===== config.mk =====
export PLATFORM = ihp-sg13g2
export DESIGN_NAME = cdb_arbiter
export DESIGN_NICKNAME = d
export VERILOG_FILES = /design/src/rtl/cdb_arbiter.sv
export SDC_FILE = /design/constraint.sdc
export NUM_CORES = 1
export LEC_CHECK = 0
export BUFFER_PORTS_ARGS = -buffer_cell sg13g2_buf_1
export CORE_ASPECT_RATIO = 0.7
export CORE_MARGIN = 20
export CORE_UTILIZATION = 30
export DETAILED_ROUTE_END_ITERATION = 8
export SLEW_MARGIN = 30
export SYNTH_ARGS = -nofsm -noshare
export SYNTH_HDL_FRONTEND = slang
export SYNTH_SLANG_ARGS = --single-unit

===== constraint.sdc =====
create_clock -name clk -period 3.5 [get_ports clk]
set_input_delay 0.175 -clock clk [delete_from_list [all_inputs] [get_ports clk]]
set_output_delay 0.175 -clock clk [all_outputs]
set_load 0.02 [all_outputs]

===== src/rtl/cdb_arbiter.sv =====
// Common data bus arbiter: per-source result FIFOs feeding one
// registered round-robin broadcast per cycle.
package cdb_pkg;
  typedef struct packed {
    logic [4:0]  reg_id;
    logic [31:0] data;
  } cmd_buf_t;
endpackage

module cdb_arbiter
  import cdb_pkg::*;
#(
  parameter int DEPTH = 4,
  parameter int NSRC  = 5
) (
  input  logic        clk,
  input  logic        reset,
  input  logic [36:0] cmd_buf_alu,
  input  logic [36:0] cmd_buf_ld_str,
  input  logic [36:0] cmd_buf_mul,
  input  logic [36:0] cmd_buf_div,
  input  logic [36:0] cmd_buf_cmp,
  input  logic        cdb_ready,
  input  logic        flush,
  output logic [36:0] cdb_o,
  output logic [4:0]  src_full_o,
  output logic        overflow_o,
  output logic        busy_o
);

  localparam int AW = $clog2(DEPTH);
  localparam int SW = $clog2(NSRC);
  localparam logic [AW:0] FULL = (AW+1)'(DEPTH);

  cmd_buf_t        in_c [NSRC];
  cmd_buf_t        mem [NSRC][DEPTH];
  logic [AW-1:0]   wr_ptr [NSRC];
  logic [AW-1:0]   rd_ptr [NSRC];
  logic [AW:0]     cnt [NSRC];
  logic [NSRC-1:0] in_vld;
  logic [NSRC-1:0] nonempty;
  logic [NSRC-1:0] push;
  logic [NSRC-1:0] pop;
  logic [NSRC-1:0] drop;
  logic [SW-1:0]   rr_ptr;
  logic [SW-1:0]   gnt_idx;
  logic            gnt_vld;
  logic            arb_en;
  cmd_buf_t        cdb_q;

  // (a + k) mod NSRC, valid for a, k < NSRC
  function automatic logic [SW-1:0] wrap_add(
    input logic [SW-1:0] a,
    input int            k
  );
    int s;
    s = int'(a) + k;
    if (s >= NSRC) s = s - NSRC;
    return SW'(s);
  endfunction

  assign in_c[0] = cmd_buf_t'(cmd_buf_alu);
  assign in_c[1] = cmd_buf_t'(cmd_buf_ld_str);
  assign in_c[2] = cmd_buf_t'(cmd_buf_mul);
  assign in_c[3] = cmd_buf_t'(cmd_buf_div);
  assign in_c[4] = cmd_buf_t'(cmd_buf_cmp);

  always_comb begin
    in_vld     = '0;
    nonempty   = '0;
    src_full_o = '0;
    for (int i = 0; i < NSRC; i++) begin
      in_vld[i]     = in_c[i].reg_id != '0;
      nonempty[i]   = cnt[i] != '0;
      src_full_o[i] = cnt[i] == FULL;
    end
  end

  always_comb begin
    arb_en  = cdb_ready && !flush;
    gnt_vld = 1'b0;
    gnt_idx = '0;
    for (int k = 0; k < NSRC; k++) begin
      if (!gnt_vld && nonempty[wrap_add(rr_ptr, k)]) begin
        gnt_vld = 1'b1;
        gnt_idx = wrap_add(rr_ptr, k);
      end
    end
  end

  // A pop frees the slot in the same cycle, so a full FIFO still accepts
  always_comb begin
    pop  = '0;
    push = '0;
    drop = '0;
    for (int i = 0; i < NSRC; i++) begin
      pop[i]  = arb_en && gnt_vld && (gnt_idx == SW'(i));
      push[i] = in_vld[i] && !flush &&
                (!src_full_o[i] || pop[i]);
      drop[i] = in_vld[i] && !flush &&
                src_full_o[i] && !pop[i];
    end
  end

  always_ff @(posedge clk) begin
    for (int i = 0; i < NSRC; i++) begin
      if (push[i]) mem[i][wr_ptr[i]] <= in_c[i];
    end
  end

  always_ff @(posedge clk or negedge reset) begin
    if (!reset) begin
      for (int i = 0; i < NSRC; i++) begin
        wr_ptr[i] <= '0;
        rd_ptr[i] <= '0;
        cnt[i]    <= '0;
      end
      rr_ptr     <= '0;
      cdb_q      <= '0;
      overflow_o <= 1'b0;
    end else if (flush) begin
      for (int i = 0; i < NSRC; i++) begin
        wr_ptr[i] <= '0;
        rd_ptr[i] <= '0;
        cnt[i]    <= '0;
      end
      rr_ptr <= '0;
      cdb_q  <= '0;
    end else begin
      for (int i = 0; i < NSRC; i++) begin
        if (push[i]) wr_ptr[i] <= wr_ptr[i] + 1'b1;
        if (pop[i])  rd_ptr[i] <= rd_ptr[i] + 1'b1;
        unique case ({push[i], pop[i]})
          2'b10:   cnt[i] <= cnt[i] + 1'b1;
          2'b01:   cnt[i] <= cnt[i] - 1'b1;
          default: cnt[i] <= cnt[i];
        endcase
      end
      if (arb_en && gnt_vld) begin
        cdb_q  <= mem[gnt_idx][rd_ptr[gnt_idx]];
        rr_ptr <= wrap_add(gnt_idx, 1);
      end else begin
        cdb_q <= '0;
      end
      if (|drop) overflow_o <= 1'b1;
    end
  end

  assign cdb_o  = cdb_q;
  assign busy_o = (|nonempty) || (cdb_q.reg_id != '0);

endmodule

==> results of run 1 <==
[synthesized netlist by cell type, types with 9 or more instances]
| cell | instances | area share [%] |
|---|---|---|
| buf_16 | 9 | 0.57 |
| buf_2 | 56 | 0.71 |
| a21o_1 | 20 | 0.36 |
| mux2_1 | 926 | 24 |
| a22oi_1 | 19 | 0.29 |
| xnor2_1 | 17 | 0.35 |
| or4_1 | 16 | 0.33 |
| inv_1 | 20 | 0.15 |
| o21ai_1 | 119 | 1.5 |
| nor4_1 | 29 | 0.44 |
| nand4_1 | 10 | 0.15 |
| nor2_1 | 55 | 0.56 |
| nand3_1 | 22 | 0.28 |
| nand2_1 | 68 | 0.69 |
| mux4_1 | 113 | 6.0 |
| a221oi_1 | 28 | 0.57 |
| nand3b_1 | 13 | 0.23 |
| buf_1 | 105 | 1.1 |
| nor3_1 | 29 | 0.37 |
| dfrbpq_1 | 816 | 56 |
| and2_1 | 19 | 0.24 |
| nor2b_1 | 27 | 0.34 |
| buf_4 | 46 | 0.94 |
| buf_8 | 58 | 1.9 |
| a21oi_1 | 63 | 0.80 |
| nor3_2 | 10 | 0.23 |
| nand2b_1 | 50 | 0.64 |
[kinds of logic (layout without fill, tap and decap cells)]
family	Yosys count	in the layout	share of synthesized area (%)
compound gates	251	251	3.57
xor+xnor	24	24	0.488
buf+inv	295	847	5.37
flops	816	816	56.0
mux	1039	1039	29.6
other cells	1	740	0.0102
simple gates	373	373	4.92
[metrics by stage]
step / area, um2 / instances / setup WS, ns / power (uW)
2_1_floorplan: 76700 / 3538 / 1.16 / 34600
3_3_place_gp: 77300 / 3801 / 0.136 / 39000
3_5_place_dp: 77300 / 3801 / 0.0801 / 39200
4_1_cts: 85300 / 4066 / 0.0956 / 47600
5_1_grt: 85700 / 4090 / -0.0146 / 49700
6_report: 85700 / 4090 / 0.154 / 47700
[power groups by stage]
stage	Clock, uW	Combinational [uW]	Sequential, uW
2_1_floorplan	0	14800	19700
3_3_place_gp	0	18600	20400
3_5_place_dp	0	18700	20500
4_1_cts	8260	18900	20400
5_1_grt	8580	20400	20700
6_report	8230	19100	20400
[routing by layer]
| layer | part of all wire, % | wire (um) |
|---|---|---|
| Metal2 | 47 | 82700 |
| Metal3 | 51 | 90800 |
| Metal4 | 1.5 | 2670 |
| Metal5 | 0.11 | 189 |
[worst max-delay path by stage]
stage                          from           to
after detailed placement  rr_ptr[0]    cdb_o[26]
after floorplan              cnt[6]  mem[3][106]
final                     rr_ptr[0]    cdb_o[14]
after global placement    rr_ptr[0]     cdb_o[0]
after CTS                 rr_ptr[0]     cdb_o[0]
after global routing      rr_ptr[0]   mem[1][50]
[layout by cell type (no fill, tap or decap), types with 16 or more instances in the layout]
cell,n
buf_1,443
nor4_1,29
xnor2_1,17
a22oi_1,19
nand2_1,68
buf_16,129
nor3_1,29
and2_1,19
buf_2,71
mux4_1,113
inv_1,20
a21o_1,20
mux2_1,926
a21oi_1,63
o21ai_1,119
nor2_1,53
nand3_1,22
dlygate4sd3_1,152
dfrbpq_1,816
or4_1,16
tiehi,740
a221oi_1,28
nand2b_1,50
nor2b_1,27
buf_4,21
[flip-flops by register name (all words and copies together), names as in the netlist]
signal      count
wr_ptr         10
mem           740
cdb_o          37
rr_ptr          3
rd_ptr         10
overflow_o      1
cnt            15
[critical path, stage by stage (launching register included)]
cell,delay [ns]
dfrbpq_1,0.27
buf_1,0.21
nand2b_1,0.24
o21ai_1,0.17
a21o_1,0.20
o21ai_1,0.10
buf_2,0.12
buf_1,0.08
a21oi_2,0.08
and3_1,0.26
buf_1,0.26
buf_1,0.26
buf_1,0.30
buf_1,0.25
nor3_1,0.08
nor4_1,0.16
a21oi_1,0.06
o21ai_1,0.10
[timing repair]
item	4_1_cts	5_1_grt
setup buffers	0	8
setup endpoints to repair	0	213
hold buffers	136	16
endpoints found under the hold margin	456	45
resized for setup	0	11
[layout make-up]
class	count	area, um2	share of cell area (%)
Clock buffer	129	5850	6.83
Tie cell	740	5370	6.27
Timing Repair Buffer	697	6880	8.03
Multi-Input combinational cell	1687	27500	32.1
Inverter	21	116	0.135
Sequential cell	816	40000	46.6
==> flow_metrics.env, run 1 <==
export IMPL_outcome="complete, but fails checks"
export IMPL_violations="max-fanout violations"
export IMPL_arrival_ns=3.57
export IMPL_cts_max_level=4
export IMPL_tightest_slew_ns=0.522
export IMPL_routed_via_density=6.11
export IMPL_maxSlewViolCount=0
export IMPL_dieHeight_um=448
export IMPL_gp_congestion=0.508
export IMPL_critPathKind="reg -> reg"
export IMPL_fillers=14200
export IMPL_antenna_found_initial=4
export IMPL_final_core_util_pct=36.4
export IMPL_core_mm2=0.235
export IMPL_clkSlewWorstSetupHoldPaths_ns=0.03
export IMPL_syn_to_final_growth_pct=20.2
export IMPL_holdCritStartpoint="cmd_buf_mul[2]"
export IMPL_initial_core_util_pct=30.3
export IMPL_required_ns=3.72
export IMPL_clk_latency_ns=0.38
export IMPL_hold_class="in -> reg"
export IMPL_wl_mm=176
export IMPL_rrSetupSlack_ns=0.15
export IMPL_drv_fanout=1
export IMPL_drt_pre_antenna_iters=5
export IMPL_track_usage_pct=8.02
export IMPL_drive_gt1_share_pct=6.21
export IMPL_fin_crit_ns=3.35
export IMPL_grt_metal4_usage_pct=0.0660
export IMPL_synth_main_ff_cell="dfrbpq_1"
export IMPL_synth_cell_types=38
export IMPL_ys_warn_count=4
export IMPL_io_pins=233
export IMPL_use_metal2_pct=16.9
export IMPL_comb_power_share_pct=40.0
export IMPL_max_freq_mhz=299
export IMPL_row_count=107
export IMPL_power_density_mw_per_mm2=556
export IMPL_io_buffers=232
export IMPL_min_to="mem[2][76]"
export IMPL_fin_crit_sh_pct=95.6
export IMPL_power_switching_uw=13100
export IMPL_cts_sinks=816
export IMPL_p_leak_uw=9.98
export IMPL_synth_cells=2799
export IMPL_tap_cells=0
export IMPL_wl_per_cell_um=43.1
export IMPL_dp_hpwl_mm=135
export IMPL_drc=0
export IMPL_synth_area_mm2=0.0713
export IMPL_maxCapViolCount=0
export IMPL_pwr_share_clk_pct=17.3
export IMPL_numCtsBuffers=119
export IMPL_ys_seq_area_share_pct=56.0
export IMPL_start_kind="register"
export IMPL_clk_path_buf_depth=3
export IMPL_fin_skew_ns=0.0271
export IMPL_worstSetupEndpointType="register"
export IMPL_ys_ff_latch=816
export IMPL_grt_overflow=0
export IMPL_internal_power_uw=34600
export IMPL_syn_avg_cell_area_um2=25.5
export IMPL_grt_pass1_vias=27500
export IMPL_drt_iter0_drc=1038
export IMPL_reg2reg_depth=17
export IMPL_busiest_layer="Metal2"
export IMPL_hold_viol_final=0
export IMPL_power_frac_seq_pct=42.8
export IMPL_relSlewSlack_pct=79.2
export IMPL_cts_tree="built"
export IMPL_drtAntennaViolNets=0
export IMPL_crit_path_max_fanout=8
export IMPL_antenna_diode_count=0
export IMPL_root_buffer="buf_16"
export IMPL_whs_ns=0.0897
export IMPL_grt_pass1_wl_mm=246
export IMPL_ir_drop_v=0.00833
export IMPL_switching_share_pct=27.4
export IMPL_tns_ns=0
export IMPL_die_area_mm2=0.279
export IMPL_fin_nets=4271
export IMPL_whs_path_depth=2
export IMPL_die_w_um=623
export IMPL_grt_max_degree=17
export IMPL_finalSetupViolCount=0
export IMPL_vias=25000
export IMPL_reg2reg_from="rr_ptr[0]"
export IMPL_grt_metal3_usage_pct=15.2
export IMPL_rr_endpoint="cdb_o[14]"
Power figures use the tool's default switching activity.
==> inputs of run 2 (changes only) <==
Settings changed: ABC_AREA set to 1.
==> run 2 against run 1 <==
Effect of this change:
- the run still ends with max-fanout violations unresolved
- clock skew down 0.0041 ns
- utilization shrank 0.43 points
- sequential share of layout area is 1.1 points lower
- area after synthesis grew 3.3%
- hold slack got worse by 0.027 ns
- non-clock buffer count is 79 higher
- design area is 2.3% higher
- critical path depth increased by 8
- via count up 27%
- critical endpoint is now cdb_o[5]
==> flow_metrics.env, run 2 <==
export IMPL_outcome="complete, but fails checks"
export IMPL_violations="max-fanout violations"
export IMPL_seqCellArea_mm2=0.0400
export IMPL_tap_cells=0
export IMPL_metal2_length_mm=90.3
export IMPL_clk_path_buf_depth=3
export IMPL_drv_fanout=1
export IMPL_io_pins=233
export IMPL_synth_top_cell_by_area="dfrbpq_1"
export IMPL_root_buffer="buf_16"
export IMPL_row_count=109
export IMPL_start_kind="register"
export IMPL_synth_cells=4234
export IMPL_synth_compound_area_share_pct=7.36
export IMPL_yosysMostFrequentCell="nand2_1"
export IMPL_arrival_ns=3.51
export IMPL_fin_crit_sh_pct=92.9
export IMPL_fin_nets=5740
export IMPL_synth_area_mm2=0.0737
export IMPL_largest_reg_flops=740
export IMPL_ys_ff_latch=816
export IMPL_wl_per_cell_um=34.0
export IMPL_drive_gt1_share_pct=4.62
export IMPL_hold_class="in -> reg"
export IMPL_max_freq_mhz=307
export IMPL_drt_iter0_drc=1331
export IMPL_finalSetupViolCount=0
export IMPL_grt_overflow=0
export IMPL_relSlewSlack_pct=76.7
export IMPL_synth_cell_types=32
export IMPL_gp_congestion=0.488
export IMPL_clk_latency_ns=0.37
export IMPL_worstSetupEndpointType="register"
export IMPL_synth_top_area_share_pct=54.2
export IMPL_track_usage_pct=8.28
export IMPL_multi_input_area_mm2=0.0291
export IMPL_numCtsBuffers=119
export IMPL_wl_mm=189
export IMPL_yosys_area_share_xor_xnor_pct=0.158
export IMPL_tightest_slew_ns=0.584
export IMPL_vias=31700
export IMPL_initial_core_util_pct=30.2
export IMPL_synth_common_cells="nand2_1 (1040), dfrbpq_1 (816), mux2_1 (446)"
export IMPL_synth_simple_area_share_pct=21.0
export IMPL_fillers=15400
export IMPL_dp_hpwl_mm=153
export IMPL_fin_crit_ns=3.25
export IMPL_maxCapViolCount=0
export IMPL_use_metal2_pct=17.9
export IMPL_final_core_util_pct=36.0
export IMPL_dr_wl_metal3_mm=94.9
export IMPL_critPathKind="reg -> reg"
export IMPL_die_area_mm2=0.288
export IMPL_fin_skew_ns=0.0231
export IMPL_cts_sinks=816
export IMPL_core_mm2=0.244
export IMPL_dieHeight_um=455
export IMPL_busiest_layer="Metal2"
export IMPL_io_buffers=232
export IMPL_synth_main_ff_cell="dfrbpq_1"
export IMPL_grt_pass1_vias=33600
export IMPL_die_w_um=632
export IMPL_synth_comb_area_leader="simple AND/OR/NAND/NOR gates"
export IMPL_syn_avg_cell_area_um2=17.4
export IMPL_maxSlewViolCount=0
export IMPL_drt_pre_antenna_iters=5
export IMPL_grt_metal3_usage_pct=15.3
export IMPL_drtAntennaViolNets=0
export IMPL_synth_area_leaders="dfrbpq_1 (54%), mux2_1 (11%), nand2_1 (10%)"
export IMPL_drc=0
export IMPL_layout_commonest_cell="nand2_1"
export IMPL_cts_max_level=4
export IMPL_cts_tree="built"
export IMPL_syn_to_final_growth_pct=19.0
export IMPL_ys_warn_count=4
export IMPL_ys_seq_area_share_pct=54.2
export IMPL_synth_area_mux_share_pct=11.0
export IMPL_grt_metal4_usage_pct=0.0878
export IMPL_crit_path_max_fanout=8
export IMPL_wl_metal4_mm=3.68
export IMPL_antenna_found_initial=3
export IMPL_required_ns=3.76
export IMPL_hold_viol_final=0
export IMPL_grt_pass1_wl_mm=270
export IMPL_grt_max_degree=17
export IMPL_final_cell_mix="nand2_1 (1039), dfrbpq_1 (816), tiehi (740), buf_1 (633), mux2_1 (446)"
export IMPL_clkSlewWorstSetupHoldPaths_ns=0.03
export IMPL_routed_via_density=5.69
-- run 2: path summary, 6_finish.rpt --
check / from / depth (start not counted) / slack, ns / to
setup / recovery: rr_ptr[0] / 25 / 0.25 / cdb_o[5]
hold / removal: cmd_buf_alu[19] / 3 / 0.06 / mem[0][56]
setup reg to reg: rr_ptr[0] / 25 / 0.25 / cdb_o[5]
hold reg to reg: cnt[8] / 2 / 0.28 / cnt[8]
max in group asynchronous: reset / 4 / 2.28 / cnt[6]
min in group asynchronous: reset / 2 / 0.52 / wr_ptr[9]
-- run 2: repair_timing --
item,CTS,global route
endpoints found under the setup margin,0,213
setup buffers,0,16
hold buffers,63,13
endpoints found under the hold margin,196,27
resized for setup,0,7
-- run 2: kinds of logic after synthesis --
family	count (synthesis)
AO/OA/AOI/OAI	587
XOR/XNOR	8
buffers and inverters	460
flip-flops	816
multiplexers	446
other	1
AND/OR/NAND/NOR	1916
-- run 2: worst max-delay path, stage by stage, from the launching register on --
cell and delay, ns:
dfrbpq_1 0.28, xor2_1 0.25, buf_1 0.14, nand2_2 0.06, nand2_1 0.04, nand3_1 0.12
nand2_2 0.07, nand2_1 0.06, nand2_2 0.04, a21oi_2 0.07, nand2_1 0.08, nor2b_1 0.04
nor2_1 0.06, nand2_1 0.06, nor2_1 0.09, buf_1 0.20, buf_1 0.20, nand2_1 0.26
nor2_1 0.11, a21oi_1 0.07, nand3b_1 0.11, buf_1 0.18, buf_1 0.31, nand3_1 0.16
nand2_1 0.06, nor2b_1 0.04
-- run 2: final cells by class --
class / count / area share, %
inverters: 141 / 0.923
diodes: 2 / 0.0124
clock buffers: 129 / 6.67
repair buffers: 776 / 7.50
multi-input cells: 2957 / 33.2
flip-flops and latches: 816 / 45.6
tie cells: 740 / 6.12
-- run 2: routing by layer --
layer | vias to the layer above | share of wire (%)
Metal4 | 11 | 1.9
Metal3 | 512 | 50
Metal5 | - | 0.18
Metal1 | 16500 | -
Metal2 | 14600 | 48
-- run 2: metrics by stage --
stage	std cells	hold WS (ns)	setup slack, ns	TNS (ns)	cell area [um2]
final	5561	0.0628	0.248	0	87700
after global routing	5560	0.00132	-0.0249	-0.0270	87700
after CTS	5530	0.00168	0.0388	0	87300
after detailed placement	5338	0.277	0.0803	0	80400
after global placement	5338	0.275	0.198	0	80400
after floorplan	4973	0.264	1.22	0	79100
Power of run 2 is left out: the tool's default activity adds up to more than one toggle a clock period on the data nets, which glitch-free logic cannot reach.
==> inputs of run 3 (changes only) <==
Settings changed: PLACE_DENSITY_LB_ADDON set to 0.05.
==> run 3 against run 2 <==
Effect of this change:
- the flow still finishes with violations (max-fanout violations)
- non-clock buffer count rose by 58
- first-iteration DRC count fell by 3.8%
- design area rose by 1.2%
- critical path depth fell by 3
- setup slack improved by 0.012 ns
- count of clock-buffer cells in the layout did not move
- global-route usage rose by 0.79 points
- final cell count rose by 1.0%
- clock skew fell by 0.013 ns
- critical path type unchanged
- largest cell class unchanged
==> flow_metrics.env, run 3 (synthesis gave the netlist of run 2 again) <==
export IMPL_outcome="complete, but fails checks"
export IMPL_violations="max-fanout violations"
export IMPL_io_pins=233
export IMPL_metal2_length_mm=97.7
export IMPL_critPathKind="reg -> reg"
export IMPL_drc=0
export IMPL_maxCapViolCount=0
export IMPL_dieHeight_um=455
export IMPL_wl_metal4_mm=1.66
export IMPL_finalSetupViolCount=0
export IMPL_antenna_found_initial=1
export IMPL_wl_per_cell_um=36.5
export IMPL_worst_path_max_delay_cell="dfrbpq_1"
export IMPL_largest_reg_flops=740
export IMPL_place_area_mm2=0.0807
export IMPL_vias=31300
export IMPL_wl_mm=205
export IMPL_cts_tree="built"
export IMPL_clk_path_buf_depth=3
export IMPL_dp_hpwl_mm=165
export IMPL_layout_commonest_cell="nand2_1"
export IMPL_rsz0062_at_grt="false"
export IMPL_arrival_ns=3.46
export IMPL_track_usage_pct=9.08
export IMPL_grt_pass1_vias=34000
export IMPL_drive_gt1_share_pct=5.38
export IMPL_routed_via_density=5.58
export IMPL_worstSetupEndpointType="register"
export IMPL_die_area_mm2=0.288
export IMPL_drt_iter0_drc=1280
export IMPL_cpMostUsedCell="nand2_2"
export IMPL_final_cell_mix="nand2_1 (1039), dfrbpq_1 (816), tiehi (740), buf_1 (595), mux2_1 (446)"
export IMPL_initial_core_util_pct=30.2
export IMPL_grt_overflow=0
export IMPL_tightest_slew_ns=0.445
export IMPL_io_buffers=232
export IMPL_maxSlewViolCount=0
export IMPL_hold_class="in -> reg"
export IMPL_root_buffer="buf_16"
export IMPL_cts_sinks=816
export IMPL_dr_wl_metal3_mm=106
export IMPL_row_count=109
export IMPL_cts_max_level=4
export IMPL_fin_crit_sh_pct=92.6
export IMPL_numCtsBuffers=119
export IMPL_relSlewSlack_pct=82.3
export IMPL_fin_nets=5798
export IMPL_gp_congestion=0.477
export IMPL_critPathMaxStageDelay_ns=0.29
export IMPL_syn_to_final_growth_pct=20.5
export IMPL_fin_area_mm2=0.0888
export IMPL_die_w_um=632
export IMPL_path_delay_family="simple AND/OR/NAND/NOR gates"
export IMPL_drt_pre_antenna_iters=4
export IMPL_start_kind="register"
export IMPL_antenna_diode_count=0
export IMPL_crit_buf_inv=3
export IMPL_grt_max_degree=17
export IMPL_max_freq_mhz=309
export IMPL_path_cells="xor2_1 > nand3_1 > nand3_1 > nand2_2 > nand2_1 > nand2_2 > a21oi_2 > nand3_1 > nor2_2 > nand2_2 > nand2_2 > buf_1 > nand2_2 > buf_2 > buf_1 > nor2b_1 > a21oi_1 > nand2_1 > nand2_1 > nand3_1 > nand2_1 > nor2b_1"
export IMPL_drtAntennaViolNets=0
export IMPL_crit_path_max_fanout=8
export IMPL_required_ns=3.72
export IMPL_grt_pass1_wl_mm=287
export IMPL_clkSlewWorstSetupHoldPaths_ns=0.03
export IMPL_hold_viol_final=0
export IMPL_fin_crit_ns=3.24
export IMPL_clk_latency_ns=0.38
export IMPL_core_mm2=0.244
export IMPL_fin_skew_ns=0.0105
export IMPL_tap_cells=0
export IMPL_drv_fanout=1
-- run 3: cell types whose count changed in the layout (fill, tap and decap cells not counted), sizes merged --
cell and change:
dlygate4sd3 +51, buf +7, antennanp -2
-- run 3: area by class of cell --
| class | count | area, um2 |
|---|---|---|
| repair buffers | 834 | 7680 |
| clock buffers | 129 | 5850 |
| multi-input cells | 2957 | 29100 |
| inverters | 141 | 809 |
| fillers | 15700 | 155000 |
| flip-flops and latches | 816 | 40000 |
| tie cells | 740 | 5370 |
-- run 3: tightest hold or removal path: stages --
cell and delay, ns:
buf_1 0.08, inv_1 0.10, a21oi_1 0.07
-- run 3: per-layer routing --
metal	GRT usage (%)	vias up	part of all wire [%]
Metal5	0	-	0
Metal4	0.0354	0	0.81
Metal3	17.2	233	52
Metal2	19.1	14400	48
Metal1	-	16700	-
-- run 3: timing repair --
| item | CTS | global route |
|---|---|---|
| hold buffers | 127 | 0 |
| setup buffers | 0 | 11 |
| resized for setup | 0 | 14 |
| hold endpoints to repair | 478 | 0 |
| setup endpoints to repair | 0 | 159 |
-- run 3: final timing paths --
path,from,endpoint,slack (ns),cells past startpoint
max in group asynchronous,reset,wr_ptr[0],2.41,4
worst min register to register,mem[0][16],mem[0][16],0.28,2
worst max register to register,rr_ptr[2],cdb_o[26],0.26,22
min in group asynchronous,reset,cdb_o[30],0.28,1
worst max-delay path,rr_ptr[2],cdb_o[26],0.26,22
worst min-delay path,cmd_buf_cmp[16],mem[4][90],0.09,3
-- run 3: per-stage QoR --
stage | std cells | TNS (ns) | util [%] | worst slack [ns] | hold slack [ns]
after global placement | 5350 | -0.0651 | 33.1 | -0.0190 | 0.276
after global routing | 5617 | 0 | 36.4 | 0.00607 | 0.0172
after CTS | 5606 | 0 | 36.4 | 0.0322 | 0.00105
after floorplan | 4973 | 0 | - | 1.22 | 0.264
final | 5617 | 0 | 36.4 | 0.260 | 0.0920
after detailed placement | 5350 | 0 | 33.1 | 0.0267 | 0.279
Power of run 3 is left out for the same reason.
